`config.mk`:
```
export PLATFORM = asap7
export DESIGN_NAME = fetch_sequencer
export DESIGN_NICKNAME = d
export VERILOG_FILES = /design/src/rtl/fetch_pkg.sv /design/src/rtl/fetch_sequencer_cla64.sv /design/src/rtl/fetch_sequencer.sv
export SDC_FILE = /design/constraint.sdc
export NUM_CORES = 1
export LEC_CHECK = 0
export BUFFER_PORTS_ARGS = -buffer_cell BUFx2_ASAP7_75t_R
export CORE_MARGIN = 2.5
export CORE_UTILIZATION = 45
export CORNER = BC
export CTS_BUF_LIST = BUFx8_ASAP7_75t_R
export CTS_CLUSTER_SIZE = 24
export DETAILED_ROUTE_END_ITERATION = 6
export PLACE_DENSITY = 0.69
export SKIP_LAST_GASP = 1
export SLEW_MARGIN = 10
export SYNTH_ARGS = -nofsm -noshare
export SYNTH_HDL_FRONTEND = slang
export SYNTH_SLANG_ARGS = --single-unit
```
`constraint.sdc`:
```
# times in ps, capacitances in fF
create_clock -name clk -period 510 [get_ports clk]
set_clock_uncertainty 20 [all_clocks]
set_input_delay 25.5 -clock clk [delete_from_list [all_inputs] [get_ports clk]]
set_output_delay 25.5 -clock clk [all_outputs]
set_load 0.5 [all_outputs]
```
`src/rtl/fetch_pkg.sv`:
```
// Shared types and constants for the fetch sequencer: FSM state encoding,
// datapath widths and the ECALL opcode.
package fetch_pkg;

  localparam int PC_W    = 64;
  localparam int INSTR_W = 32;

  localparam logic [INSTR_W-1:0] ECALL_INSTR = 32'h00000073;

  typedef enum logic [1:0] {
    ST_ISSUE   = 2'd0,
    ST_CAPTURE = 2'd1,
    ST_PRESENT = 2'd2,
    ST_HALT    = 2'd3
  } state_t;

endpackage

```
`src/rtl/fetch_sequencer_cla64.sv`:
```
// 64-bit carry-lookahead adder: 4-bit lookahead groups with group carries
// chained across the word.
module Cla64bit (
  input  logic [63:0] a,
  input  logic [63:0] b,
  input  logic        cin,
  output logic [63:0] sum,
  output logic        cout
);

  logic [63:0] p;
  logic [63:0] g;
  logic [64:0] carry;
  logic        grp_g;
  logic        grp_p;

  assign p = a ^ b;
  assign g = a & b;

  always_comb begin
    carry    = '0;
    grp_g    = 1'b0;
    grp_p    = 1'b0;
    carry[0] = cin;
    for (int k = 0; k < 16; k++) begin
      grp_g = g[4*k+3] | (p[4*k+3] & g[4*k+2]) | (p[4*k+3] & p[4*k+2] & g[4*k+1])
            | (p[4*k+3] & p[4*k+2] & p[4*k+1] & g[4*k]);
      grp_p = &p[4*k +: 4];
      carry[4*k+1] = g[4*k] | (p[4*k] & carry[4*k]);
      carry[4*k+2] = g[4*k+1] | (p[4*k+1] & g[4*k]) | (p[4*k+1] & p[4*k] & carry[4*k]);
      carry[4*k+3] = g[4*k+2] | (p[4*k+2] & g[4*k+1]) | (p[4*k+2] & p[4*k+1] & g[4*k])
                   | (p[4*k+2] & p[4*k+1] & p[4*k] & carry[4*k]);
      carry[4*k+4] = grp_g | (grp_p & carry[4*k]);
    end
  end

  assign sum  = p ^ carry[63:0];
  assign cout = carry[64];

endmodule

```
`src/rtl/fetch_sequencer.sv`:
```
// Fetch sequencer: owns the PC, drives instruction memory, presents fetched
// words to decode over valid/ready. Optional macro: HALT_ON_ECALL_EN.
module fetch_sequencer
  import fetch_pkg::*;
#(
  parameter logic [PC_W-1:0] RESET_PC = '0,
  parameter logic [PC_W-1:0] MAX_PC   = 64'd255
) (
  input  logic               clk,
  input  logic               reset,
  output logic [PC_W-1:0]    imem_pc,
  input  logic [INSTR_W-1:0] imem_instr,
  output logic [INSTR_W-1:0] instr_out,
  output logic [PC_W-1:0]    pc_out,
  output logic               instr_valid,
  input  logic               instr_ready,
  input  logic               redirect_valid,
  input  logic [PC_W-1:0]    redirect_target,
  output logic               halt,
  output logic [31:0]        fetch_count
);

  // Handshake: a word transfers on any edge where instr_valid & instr_ready.
  // Once raised, instr_valid, instr_out and pc_out hold until that transfer,
  // a redirect, or reset.

  state_t              state_q, state_d;
  logic [PC_W-1:0]     pc_q, pc_d;
  logic [PC_W-1:0]     pc_inc;
  logic                inc_cout;
  logic [INSTR_W-1:0]  instr_d;
  logic [PC_W-1:0]     pc_out_d;
  logic                valid_d;
  logic [31:0]         count_d;
  logic                fire;
  logic                inc_ok;
  logic                redir_ok;
  logic                ecall_stop;

  Cla64bit u_pc_inc (
    .a    (pc_q),
    .b    (64'd1),
    .cin  (1'b0),
    .sum  (pc_inc),
    .cout (inc_cout)
  );

  assign imem_pc  = pc_q;
  assign halt     = (state_q == ST_HALT);
  assign fire     = (state_q == ST_PRESENT) && instr_valid && instr_ready;
  // Wrap of an all-ones pc counts as out of range.
  assign inc_ok   = !inc_cout && (pc_inc <= MAX_PC);
  assign redir_ok = (redirect_target <= MAX_PC);

`ifdef HALT_ON_ECALL_EN
  assign ecall_stop = fire && (instr_out == ECALL_INSTR);
`else
  assign ecall_stop = 1'b0;
`endif

  always_comb begin
    state_d  = state_q;
    pc_d     = pc_q;
    instr_d  = instr_out;
    pc_out_d = pc_out;
    valid_d  = instr_valid;
    count_d  = fetch_count;
    unique case (state_q)
      ST_ISSUE, ST_CAPTURE: begin
        if (redirect_valid) begin
          valid_d = 1'b0;
          if (redir_ok) begin
            pc_d    = redirect_target;
            state_d = ST_ISSUE;
          end else begin
            state_d = ST_HALT;
          end
        end else if (state_q == ST_ISSUE) begin
          state_d = ST_CAPTURE;
        end else begin
          instr_d  = imem_instr;
          pc_out_d = pc_q;
          valid_d  = 1'b1;
          state_d  = ST_PRESENT;
        end
      end
      ST_PRESENT: begin
        if (fire) begin
          valid_d = 1'b0;
          if (fetch_count != 32'hFFFF_FFFF) count_d = fetch_count + 32'd1;
        end
        // Redirect outranks pc + 1 but never suppresses a completing handshake.
        if (ecall_stop) begin
          state_d = ST_HALT;
        end else if (redirect_valid) begin
          valid_d = 1'b0;
          if (redir_ok) begin
            pc_d    = redirect_target;
            state_d = ST_ISSUE;
          end else begin
            state_d = ST_HALT;
          end
        end else if (fire) begin
          if (inc_ok) begin
            pc_d    = pc_inc;
            state_d = ST_ISSUE;
          end else begin
            state_d = ST_HALT;
          end
        end
      end
      ST_HALT: begin
        valid_d = 1'b0;
      end
      default: begin
        state_d = ST_HALT;
        valid_d = 1'b0;
      end
    endcase
  end

  always_ff @(posedge clk) begin
    if (reset) begin
      state_q     <= ST_ISSUE;
      pc_q        <= RESET_PC;
      instr_out   <= '0;
      pc_out      <= '0;
      instr_valid <= 1'b0;
      fetch_count <= '0;
    end else begin
      state_q     <= state_d;
      pc_q        <= pc_d;
      instr_out   <= instr_d;
      pc_out      <= pc_out_d;
      instr_valid <= valid_d;
      fetch_count <= count_d;
    end
  end

endmodule

```
==> metrics.csv, run 1 <==
stage;metric;value;unit
die;core area;286;um2
synthesis;register bit total from synthesis;195;
pwr;switching power;320;uW
drt;total routed wirelength;3.46;mm
clock_tree;TritonCTS clock tree;built;
synthesis;total number of yosys warnings;1;
placement;Placed Cells incl. Taps;1408;
timing;part of the cycle the worst path needs;0.841;
synthesis;number of different library cells in the post-synthesis netlist;33;
grt;first-pass GRT wire length;5.17;mm
drt;post-detailed-route count of antenna-violating nets;0;
timing;Setup-failing EPs final;0;
die;initial standard-cell utilization of the core;0.463;
synthesis;top cells by area, synth;DFFHQNx1 43%, OA211x2 8.9%, INVx1 7.3%;
die;Site Rows;62;
die;Die Span X;22.1;um
synthesis;cell type with the highest aggregate area in the netlist;DFFHQNx1;
synthesis;Post-Synthesis Cells;1044;
clock_tree;Clock Sink Count;195;
worst_setup_path;library cell contributing the largest single delay on the critical path;OR4x1;
placement;gp weighted congestion;0.554;
placement;DPL Wire Length;2.68;mm
clock_tree;Skew-Pair Late Insertion Delay;52;ps
drt;detailed-route vias per instance;6.70;
cells_and_area;Synth-to-Final Area Change;23.2;%
synthesis;synthesized netlist net count;1144;
synthesis;share of synthesized area occupied by flip-flops and latches;0.430;
pwr;relative contribution of sequential cells to total power;0.514;
worst_setup_path;chain of cells forming the critical path;OR4x1 -> OR2x2 -> OR2x2 -> OR4x1 -> AO222x2 -> OR5x1 -> NOR3x1 -> AND5x1 -> OR3x2 -> BUFx6f -> NOR2x2;
worst_hold_path;Min-Delay Path Class;primary input to flop;
drt;via count;10042;
cells_and_area;final cell count without fillers;1499;
pwr;worst ir drop on vdd;3.29;mV
grt;global router's overall resource usage;0.0834;
worst_setup_path;largest fanout of any net on the critical path;16;
job;number of violations of the max-capacitance limit;0;
cells_and_area;most frequent cells in the layout;352 x BUFx2, 220 x INVx1, 195 x DFFHQNx1;
clock_tree;post-CTS clock slew at the launch and capture registers of the worst setup and hold paths;16;ps
worst_setup_path;sort of element at the end of the critical path;flop;
die;I/O pins;294;
run_status;status;finished, final reports clean;
timing;Slew headroom;0.279;
worst_setup_path;Critical Path AT;456;ps
drt;number of design-rule violations left by the first detailed-router iteration;218;
worst_setup_path;CP Data Required Time;537;ps
die;die area;490;um2
cells_and_area;nets;1462;
synthesis;synthesized area per cell;0.127;um2
grt;GRT Residual Overflow;0;
timing;number of max-slew violations in the final report;0;
synthesis;area share of the largest cell type after synthesis;0.430;
clock_tree;CTS max path bufs;2;
grt;largest net degree at the start of global routing;101;
clock_tree;number of buffers created by CTS;17;
timing;setup repair after global routing missed its margin;false;
grt;vias in the first global route;9349;
timing;setup total negative slack;0;ps
worst_setup_path;critical setup path kind;flop to flop;
timing;Fmax achieved;2.33;GHz
cells_and_area;share of the core filled with cells in the final layout;0.570;
placement;I/O Buffers;293;
drt;WL per Instance;2.31;um
clock_tree;cell at the root of the clock tree;BUFx8;
clock_tree;number of resized instances in the post-cts repair step;0;
synthesis;post-synthesis instance area;132;um2
worst_setup_path;kind of start point of the critical path;flop;
timing;Final Hold Fails;0;
pwr;relative contribution of combinational cells to total power;0.137;
die;die boundary height;22.1;um
timing;Min Clock Period, post-route;429;ps
pwr;leak pwr;0.106;uW
worst_setup_path;delay of the slowest cell on the worst path;51;ps
pwr;Internal Dissipation;893;uW
cells_and_area;most common cell after layout, fill and taps aside;BUFx2;
pwr;share of power burned in the clock network;0.349;
cells_and_area;fill cell count;1567;
drt;remaining routing DRC violations;0;
pwr;Cell Pwr Density;7450;nW/um2
clock_tree;maximum level of the CTS H-tree;4;
cells_and_area;fraction of final layout cells with drive strength greater than 1;0.469;
timing;slew of the pin with the lowest slew margin;231;ps
drt;DRT Pass-1 Iters;3;
pwr;Switching Share;0.264;
cells_and_area;ant diodes;0;
[critical path, delay by kind of cell, from the launching register on]
| family | cells | cell delay [ps] |
|---|---|---|
| flops | 1 | 50 |
| simple gates | 9 | 270 |
| buf+inv | 1 | 35 |
| compound gates | 1 | 30 |
[cell usage after synthesis]
cell        n
NOR2x1     25
BUFx2      50
AOI22x1     4
XOR2x2      3
AOI21x1    10
OAI21x1    18
AO21x1     19
NOR3x1      2
AND4x1     10
DFFHQNx1  195
NAND3x1     2
OA21x2     18
BUFx6f      2
OR3x1      45
NAND2x1    90
XNOR2x2    15
AO31x2      3
AND5x1      3
BUFx3       4
AND2x2     16
OR5x1      18
AND3x1     33
AOI211x1    2
OA31x2      2
OA211x2   101
OR2x2      51
AO222x2     1
INVx1     221
AO32x1      6
NOR2x2     41
AO22x1      3
OR4x1      27
BUFx12f     4
[layer usage]
metal | wire length (um) | global-route usage
M2 | 1250 | 0.168
M3 | 1490 | 0.153
M4 | 430 | 0.0524
M5 | 287 | 0.0380
M6 | 0 | 0
M7 | 0 | 0
[final cells by class]
cell class / count / area (um2) / area share
clock inverter: 13 / 2.38 / 0.0146
clock buffer: 19 / 3.32 / 0.0204
multi-input combinational: 568 / 60.5 / 0.371
sequential: 195 / 56.9 / 0.349
inverter: 221 / 9.68 / 0.0594
timing repair buffer: 359 / 26.5 / 0.163
tap: 124 / 3.62 / 0.0222
[path summary, 6_finish.rpt]
path / start / end / slack (ps) / cells past startpoint
worst max-delay path: imem_pc[3] / imem_pc[48] / 81 / 11
worst min-delay path: instr_ready / fetch_count[31] / 3 / 5
worst max register to register: imem_pc[3] / imem_pc[48] / 81 / 11
worst min register to register: fetch_count[31] / fetch_count[31] / 21 / 1
[metrics by stage]
step	instance area (um2)	power, uW	hold WS, ps	worst slack (ps)
after floorplan	132	746	13.5	140
after global placement	153	800	20.9	85.2
after detailed placement	153	800	21.8	81.1
after CTS	163	1220	0.0668	86.0
after global routing	163	1250	0.210	74.9
final	163	1210	2.59	81.0
[cells by family after synthesis]
family                    count (synthesis)  share of synthesized area
DFF                                     195                      0.430
xor gates and xnor gates                 18                     0.0218
and+or+nand+nor                         363                      0.269
buffers and inverters                   281                      0.113
AOI/OAI and AO/OA                       187                      0.166
[power by group through the flow]
stage          logic (uW)  clock network (uW)  registers, uW
2_1_floorplan         104                   0            642
3_3_place_gp          155                   0            644
3_5_place_dp          155                   0            644
4_1_cts               166                 429            624
5_1_grt               176                 445            624
6_report              166                 423            624
[registers in the layout, indices dropped and copies added, names as in the netlist]
name         flops
pc_out          64
state_q          2
instr_valid      1
instr_out       32
imem_pc         64
fetch_count     32
[timing repair]
action / CTS / global route
hold endpoints to repair: 56 / 4
hold buffers: 55 / 4
setup buffers: 0 / 0
No activity file was read; power rests on OpenSTA's default activity.
==> run 2, diff against run 1 <==
Clock period 510 ps to 420 ps, I/O delays scaled along.
==> run 2 against run 1 <==
Against the previous run: critical path depth is the same; worst setup slack lost 45 ps; maximum frequency grew 12%; clock power grew 20%; combinational power grew 23%; via count grew 2.4%; first-iteration DRC count shrank 7.3%; hold slack gained 3.6 ps; sequential share of layout area shrank 0.92 points; routed wire length grew 1.5%; final cell count grew 3.8%; register-to-register slack lost 45 ps.
==> metrics.csv, run 2 (synthesized netlist as in run 1, its figures left out) <==
stage;metric;value;unit;change
run_status;status;finished, final reports clean;;
timing;setup total negative slack;0;ps;unchanged
timing;part of the cycle the worst path needs;0.915;;+0.0742
worst_setup_path;library cell contributing the largest single delay on the critical path;DFFHQNx1;;
placement;DPL Wire Length;2.72;mm;+1.6%
pwr;share of power burned in the clock network;0.344;;-0.005
timing;Slew headroom;0.489;;+0.209
clock_tree;cell at the root of the clock tree;BUFx8;;
timing;Fmax achieved;2.60;GHz;+12%
drt;total routed wirelength;3.51;mm;+1.5%
timing;Final Hold Fails;0;;unchanged
grt;GRT Residual Overflow;0;;unchanged
pwr;worst ir drop on vdd;3.15;mV;-4.1%
grt;first-pass GRT wire length;5.24;mm;+1.4%
worst_hold_path;Min-Delay Path Class;primary input to flop;;
drt;via count;10285;;+2.4%
worst_setup_path;CP dominant cell by count;OR4x1;;
die;core area;286;um2;unchanged
drt;M2 layer wirelength in the final routing;1.26;mm;+0.16%
die;Site Rows;62;;unchanged
drt;post-detailed-route count of antenna-violating nets;0;;unchanged
grt;largest net degree at the start of global routing;59;;-42%
pwr;leak pwr;0.111;uW;+4.8%
clock_tree;Skew-Pair Late Insertion Delay;51;ps;about the same
die;Die Span X;22.1;um;unchanged
clock_tree;number of resized instances in the post-cts repair step;0;;unchanged
timing;Min Clock Period, post-route;384;ps;-44.6 ps
pwr;Switching Share;0.267;;+0.00329
drt;WL per Instance;2.26;um;-2.2%
timing;Setup-failing EPs final;0;;unchanged
drt;detailed-route vias per instance;6.61;;-1.3%
cells_and_area;fill cell count;1547;;-1.3%
clock_tree;maximum level of the CTS H-tree;4;;unchanged
die;initial standard-cell utilization of the core;0.463;;unchanged
worst_setup_path;kind of start point of the critical path;flop;;
clock_tree;Clock Sink Count;195;;unchanged
clock_tree;setup bufs post-CTS;0;;unchanged
cells_and_area;fraction of final layout cells with drive strength greater than 1;0.490;;+0.0211
clock_tree;number of buffers created by CTS;17;;unchanged
die;I/O pins;294;;unchanged
worst_setup_path;sort of element at the end of the critical path;flop;;
grt;global router's overall resource usage;0.0850;;+0.00153
worst_setup_path;critical setup path kind;flop to flop;;
drt;number of design-rule violations left by the first detailed-router iteration;202;;-7.3%
worst_setup_path;chain of cells forming the critical path;OR4x1 -> OR4x1 -> OR2x2 -> OR4x1 -> AO222x2 -> OR5x1 -> NOR3x1 -> AND5x1 -> OR3x2 -> BUFx3 -> NOR2x1;;
placement;gp weighted congestion;0.568;;+2.5%
drt;remaining routing DRC violations;0;;unchanged
worst_setup_path;family with the most delay on the worst path;simple AND/OR/NAND/NOR gates;;
cells_and_area;Synth-to-Final Area Change;26.5;%;
worst_setup_path;CP Data Required Time;447;ps;-90 ps
drt;length of routed M3 wiring;1.54;mm;+3.4%
timing;setup repair after global routing missed its margin;false;;
cells_and_area;final cell count without fillers;1556;;+3.8%
worst_setup_path;Critical Path AT;411;ps;-45 ps
worst_setup_path;worst path bufs/invs;1;;unchanged
worst_setup_path;delay of the slowest cell on the worst path;50;ps;about the same
die;die area;490;um2;unchanged
die;die boundary height;22.1;um;unchanged
placement;area of placed instances;155;um2;+1.4%
cells_and_area;nets;1520;;+4.0%
clock_tree;post-CTS clock slew at the launch and capture registers of the worst setup and hold paths;17;ps;about the same
grt;vias in the first global route;9702;;+3.8%
timing;Final Worst Setup Slack;35.6;ps;-45.4 ps
pwr;relative contribution of sequential cells to total power;0.516;;+0.002
timing;number of max-slew violations in the final report;0;;unchanged
placement;I/O Buffers;293;;unchanged
placement;Placed Cells incl. Taps;1433;;+1.8%
clock_tree;TritonCTS clock tree;built;;
pwr;Internal Dissipation;1080;uW;+21%
pwr;switching power;392;uW;+23%
pwr;Cell Pwr Density;8780;nW/um2;+18%
cells_and_area;most frequent cells in the layout;385 x BUFx2, 220 x INVx1, 195 x DFFHQNx1;;
cells_and_area;most common cell after layout, fill and taps aside;BUFx2;;
drt;Detail Route M4 WL;445;um;+3.5%
placement;pre-CTS setup slack;32.7;ps;-48.4 ps
worst_setup_path;largest fanout of any net on the critical path;15;;-1
cells_and_area;ant diodes;0;;unchanged
timing;slew of the pin with the lowest slew margin;164;ps;-67.0 ps
cells_and_area;post-route design area;167;um2;+2.7%
timing;minimum hold slack;6.17;ps;+3.58 ps
pwr;relative contribution of combinational cells to total power;0.140;;+0.003
clock_tree;CTS max path bufs;2;;unchanged
drt;DRT Pass-1 Iters;3;;unchanged
job;number of violations of the max-capacitance limit;0;;unchanged
[run 2: cell count changes in the layout (fill, tap and decap cells not counted), sizes merged]
cell  previous run  this run
BUF            378       435
[run 2: routing by layer]
metal,track usage,vias to the layer above
M1,-,4149
M2,0.169,5292
M3,0.161,633
M4,0.0521,209
M5,0.0360,2
M6,0,0
M7,0,-
[run 2: worst register-to-register path, stage by stage, from the launching register on]
cell and delay [ps]:
DFFHQNx1 50, OR4x1 36, OR4x1 35, OR2x2 23, OR4x1 29, AO222x2 30
OR5x1 34, NOR3x1 16, AND5x1 33, OR3x2 19, BUFx3 36, NOR2x1 19
[run 2: through the flow]
stage,power [uW],utilization
after floorplan,906,-
after global placement,968,0.543
after detailed placement,969,0.543
after CTS,1480,0.586
after global routing,1510,0.586
final,1470,0.586
[run 2: timing repair]
action,in CTS,in global routing
endpoints found under the hold margin,56,0
hold buffers,92,0
endpoints found under the setup margin,0,0
[run 2: power groups by stage]
stage / Sequential (uW) / Clock [uW] / Combinational, uW
after global placement: 782 / 0 / 186
after global routing: 758 / 531 / 217
after CTS: 758 / 513 / 206
after floorplan: 779 / 0 / 127
after detailed placement: 783 / 0 / 186
final: 758 / 506 / 205
[run 2: path summary, 6_finish.rpt]
check                                   startpoint              end  slack [ps]  cells after the start
worst max register to register          imem_pc[7]       imem_pc[8]          36                     11
worst min-delay path            redirect_target[7]       imem_pc[7]           6                      6
worst max-delay path                    imem_pc[7]       imem_pc[8]          36                     11
worst min register to register     fetch_count[31]  fetch_count[31]          22                      1
[run 2: area by class of cell]
class                           instances  area [um2]  share of cell area
Sequential cell                       195        56.9               0.340
Multi-Input combinational cell        568        60.5               0.362
Clock inverter                         13        2.43              0.0146
Inverter                              221        9.68              0.0579
Tap cell                              124        3.62              0.0216
Clock buffer                           18        3.15              0.0188
Timing Repair Buffer                  417        31.0               0.186
==> run 3, diff against run 2 <==
Settings changed: CORE_ASPECT_RATIO set to 1.5.
==> run 3 against run 2 <==
Against the previous run: sequential power barely moved; routed wire length rose by 1.4%; total power rose by 1.4%; final cell count rose by 2.1%.
==> metrics.csv, run 3 (synthesized netlist as in run 1, its figures left out) <==
stage;metric;value;unit;change
timing;number of max-slew violations in the final report;0;;unchanged
cells_and_area;Synth-to-Final Area Change;27.8;%;
drt;Detail Route M4 WL;477;um;+7.2%
clock_tree;CTS max path bufs;2;;unchanged
cells_and_area;ant diodes;0;;unchanged
timing;Final Hold Fails;0;;unchanged
die;core area;290;um2;+1.4%
worst_setup_path;beginning of the critical path;imem_pc[7];;
drt;via count;10216;;-0.67%
worst_hold_path;Hold Path End;state_q[0];;
pwr;worst ir drop on vdd;3.28;mV;+4.0%
worst_setup_path;library cell contributing the largest single delay on the critical path;DFFHQNx1;;
worst_setup_path;largest fanout of any net on the critical path;14;;-1
worst_setup_path;critical setup path kind;flop to flop;;
run_status;status;finished, final reports clean;;
grt;largest net degree at the start of global routing;132;;+120%
pwr;share of power burned in the clock network;0.353;;+0.009
drt;M2 layer wirelength in the final routing;1.18;mm;-6.1%
placement;DPL Wire Length;2.75;mm;+1.2%
clock_tree;# hold bufs at CTS;90;;-2.2%
timing;slew of the pin with the lowest slew margin;168;ps;+4.25 ps
pwr;Internal Dissipation;1080;uW;+0.57%
worst_setup_path;worst reg2reg path endpoint;imem_pc[51];;
worst_hold_path;Cells on Worst Hold Path;5;;-1
cells_and_area;most frequent cells in the layout;384 x BUFx2, 221 x INVx1, 195 x DFFHQNx1;;
grt;first-pass GRT wire length;5.35;mm;+2.1%
cells_and_area;fraction of final layout cells with drive strength greater than 1;0.491;;about the same
cells_and_area;fill cell count;1543;;-0.26%
worst_setup_path;chain of cells forming the critical path;OR4x1 -> OR4x1 -> OR2x2 -> OR4x1 -> AO222x2 -> OR5x1 -> NOR3x1 -> AND5x1 -> OR3x2 -> BUFx3 -> NOR2x2;;
drt;detailed-route vias per instance;6.43;;-2.7%
timing;setup total negative slack;0;ps;unchanged
clock_tree;cell at the root of the clock tree;BUFx8;;
worst_setup_path;cell depth of the worst flop-to-flop path;11;;unchanged
worst_setup_path;CP dominant cell by count;OR4x1;;
clock_tree;number of resized instances in the post-cts repair step;0;;unchanged
timing;Slew headroom;0.476;;-0.0133
die;I/O pins;294;;unchanged
drt;remaining routing DRC violations;0;;unchanged
timing;setup repair after global routing missed its margin;false;;
placement;I/O Buffers;293;;unchanged
cells_and_area;share of the core filled with cells in the final layout;0.584;;-0.00209
drt;length of routed M3 wiring;1.66;mm;+7.9%
worst_setup_path;CP Data Required Time;448;ps;+2 ps
pwr;total power after layout;1490;uW;+1.4%
pwr;Switching Share;0.273;;+0.00566
drt;number of design-rule violations left by the first detailed-router iteration;199;;-1.5%
clock_tree;setup bufs post-CTS;0;;unchanged
grt;global router's overall resource usage;0.0854;;+0.000493
timing;Fmax achieved;2.56;GHz;-1.7%
die;Site Rows;77;;+24%
clock_tree;Skew-Pair Late Insertion Delay;54;ps;+3 ps
timing;part of the cycle the worst path needs;0.931;;+0.0158
worst_hold_path;Min-Delay Path Class;primary input to flop;;
clock_tree;maximum level of the CTS H-tree;4;;unchanged
pwr;leak pwr;0.112;uW;+0.81%
worst_setup_path;Critical Path AT;420;ps;+8 ps
worst_setup_path;delay of the slowest cell on the worst path;50;ps;about the same
worst_hold_path;start point of the worst min-delay path;redirect_valid;;
worst_setup_path;sort of element at the end of the critical path;flop;;
pwr;relative contribution of sequential cells to total power;0.509;;-0.007
die;die area;494;um2;+0.73%
clock_tree;number of buffers created by CTS;17;;unchanged
clock_tree;Clock Sink Count;195;;unchanged
pwr;Cell Pwr Density;8800;nW/um2;+0.31%
clock_tree;TritonCTS clock tree;built;;
worst_setup_path;worst reg2reg path startpoint;imem_pc[7];;
job;number of violations of the max-capacitance limit;0;;unchanged
cells_and_area;most common cell after layout, fill and taps aside;BUFx2;;
drt;total routed wirelength;3.56;mm;+1.4%
die;initial standard-cell utilization of the core;0.457;;-0.00638
clock_tree;post-CTS clock slew at the launch and capture registers of the worst setup and hold paths;17;ps;about the same
pwr;relative contribution of combinational cells to total power;0.138;;-0.002
drt;post-detailed-route count of antenna-violating nets;0;;unchanged
cells_and_area;nets;1522;;+0.13%
drt;DRT Pass-1 Iters;3;;unchanged
timing;Min Clock Period, post-route;391;ps;+6.62 ps
die;Die Span X;19.0;um;-14%
timing;Setup-failing EPs final;0;;unchanged
grt;GRT Residual Overflow;0;;unchanged
worst_setup_path;register-to-register setup slack;29;ps;-7 ps
placement;gp weighted congestion;0.567;;-0.28%
drt;WL per Instance;2.24;um;-0.71%
pwr;switching power;406;uW;+3.5%
die;die boundary height;26.0;um;+17%
grt;vias in the first global route;9905;;+2.1%
worst_setup_path;kind of start point of the critical path;flop;;
==> run 3: cell types whose count changed in the layout (fill, tap and decap cells not counted), sizes merged <==
cell     previous run  this run
CKINVDC             5         6
BUF               435       437
==> run 3: worst max-delay path by stage <==
| stage | end |
|---|---|
| 2_1_floorplan | imem_pc[40] |
| 3_3_place_gp | imem_pc[45] |
| 3_5_place_dp | imem_pc[51] |
| 4_1_cts | imem_pc[51] |
| 5_1_grt | imem_pc[51] |
| 6_report | imem_pc[51] |
==> run 3: layer usage <==
metal,track usage,vias to the layer above
M7,0,-
M6,0,0
M5,0.0357,2
M4,0.0573,200
M3,0.170,565
M2,0.157,5295
M1,-,4154
==> run 3: metrics by stage <==
| step | cell area, um2 | setup WS (ps) | std cells | hold WS, ps |
|---|---|---|---|---|
| 3_3_place_gp | 156 | 32.9 | 1465 | 21.1 |
| 4_1_cts | 169 | 32.9 | 1587 | 0.473 |
| 3_5_place_dp | 156 | 28.8 | 1465 | 22.4 |
| 2_1_floorplan | 132 | 49.8 | 1044 | 8.98 |
| 6_report | 169 | 29.0 | 1589 | 4.56 |
| 5_1_grt | 169 | 23.4 | 1589 | 4.18 |
==> run 3: area by class of cell <==
type                            instances  area (um2)  share of cell area
Inverter                              221        9.68              0.0573
Multi-Input combinational cell        568        60.5               0.358
Tap cell                              154        4.49              0.0266
Clock inverter                         14        2.87              0.0170
Timing Repair Buffer                  419        31.5               0.186
Clock buffer                           18        3.15              0.0186
Sequential cell                       195        56.9               0.336
==> run 3: power groups by stage <==
stage / clock, uW / combinational [uW] / sequential [uW]
CTS: 532 / 207 / 758
global route: 551 / 217 / 758
global placement: 0 / 187 / 782
floorplan: 0 / 127 / 779
finish: 525 / 206 / 757
detailed placement: 0 / 188 / 782
==> run 3: critical path: cells and delay by family, from the launching register on <==
| kind | cells | cell delay, ps |
|---|---|---|
| AOI/OAI and AO/OA | 1 | 30 |
| and+or+nand+nor | 9 | 237 |
| buffers and inverters | 1 | 36 |
| DFF | 1 | 50 |
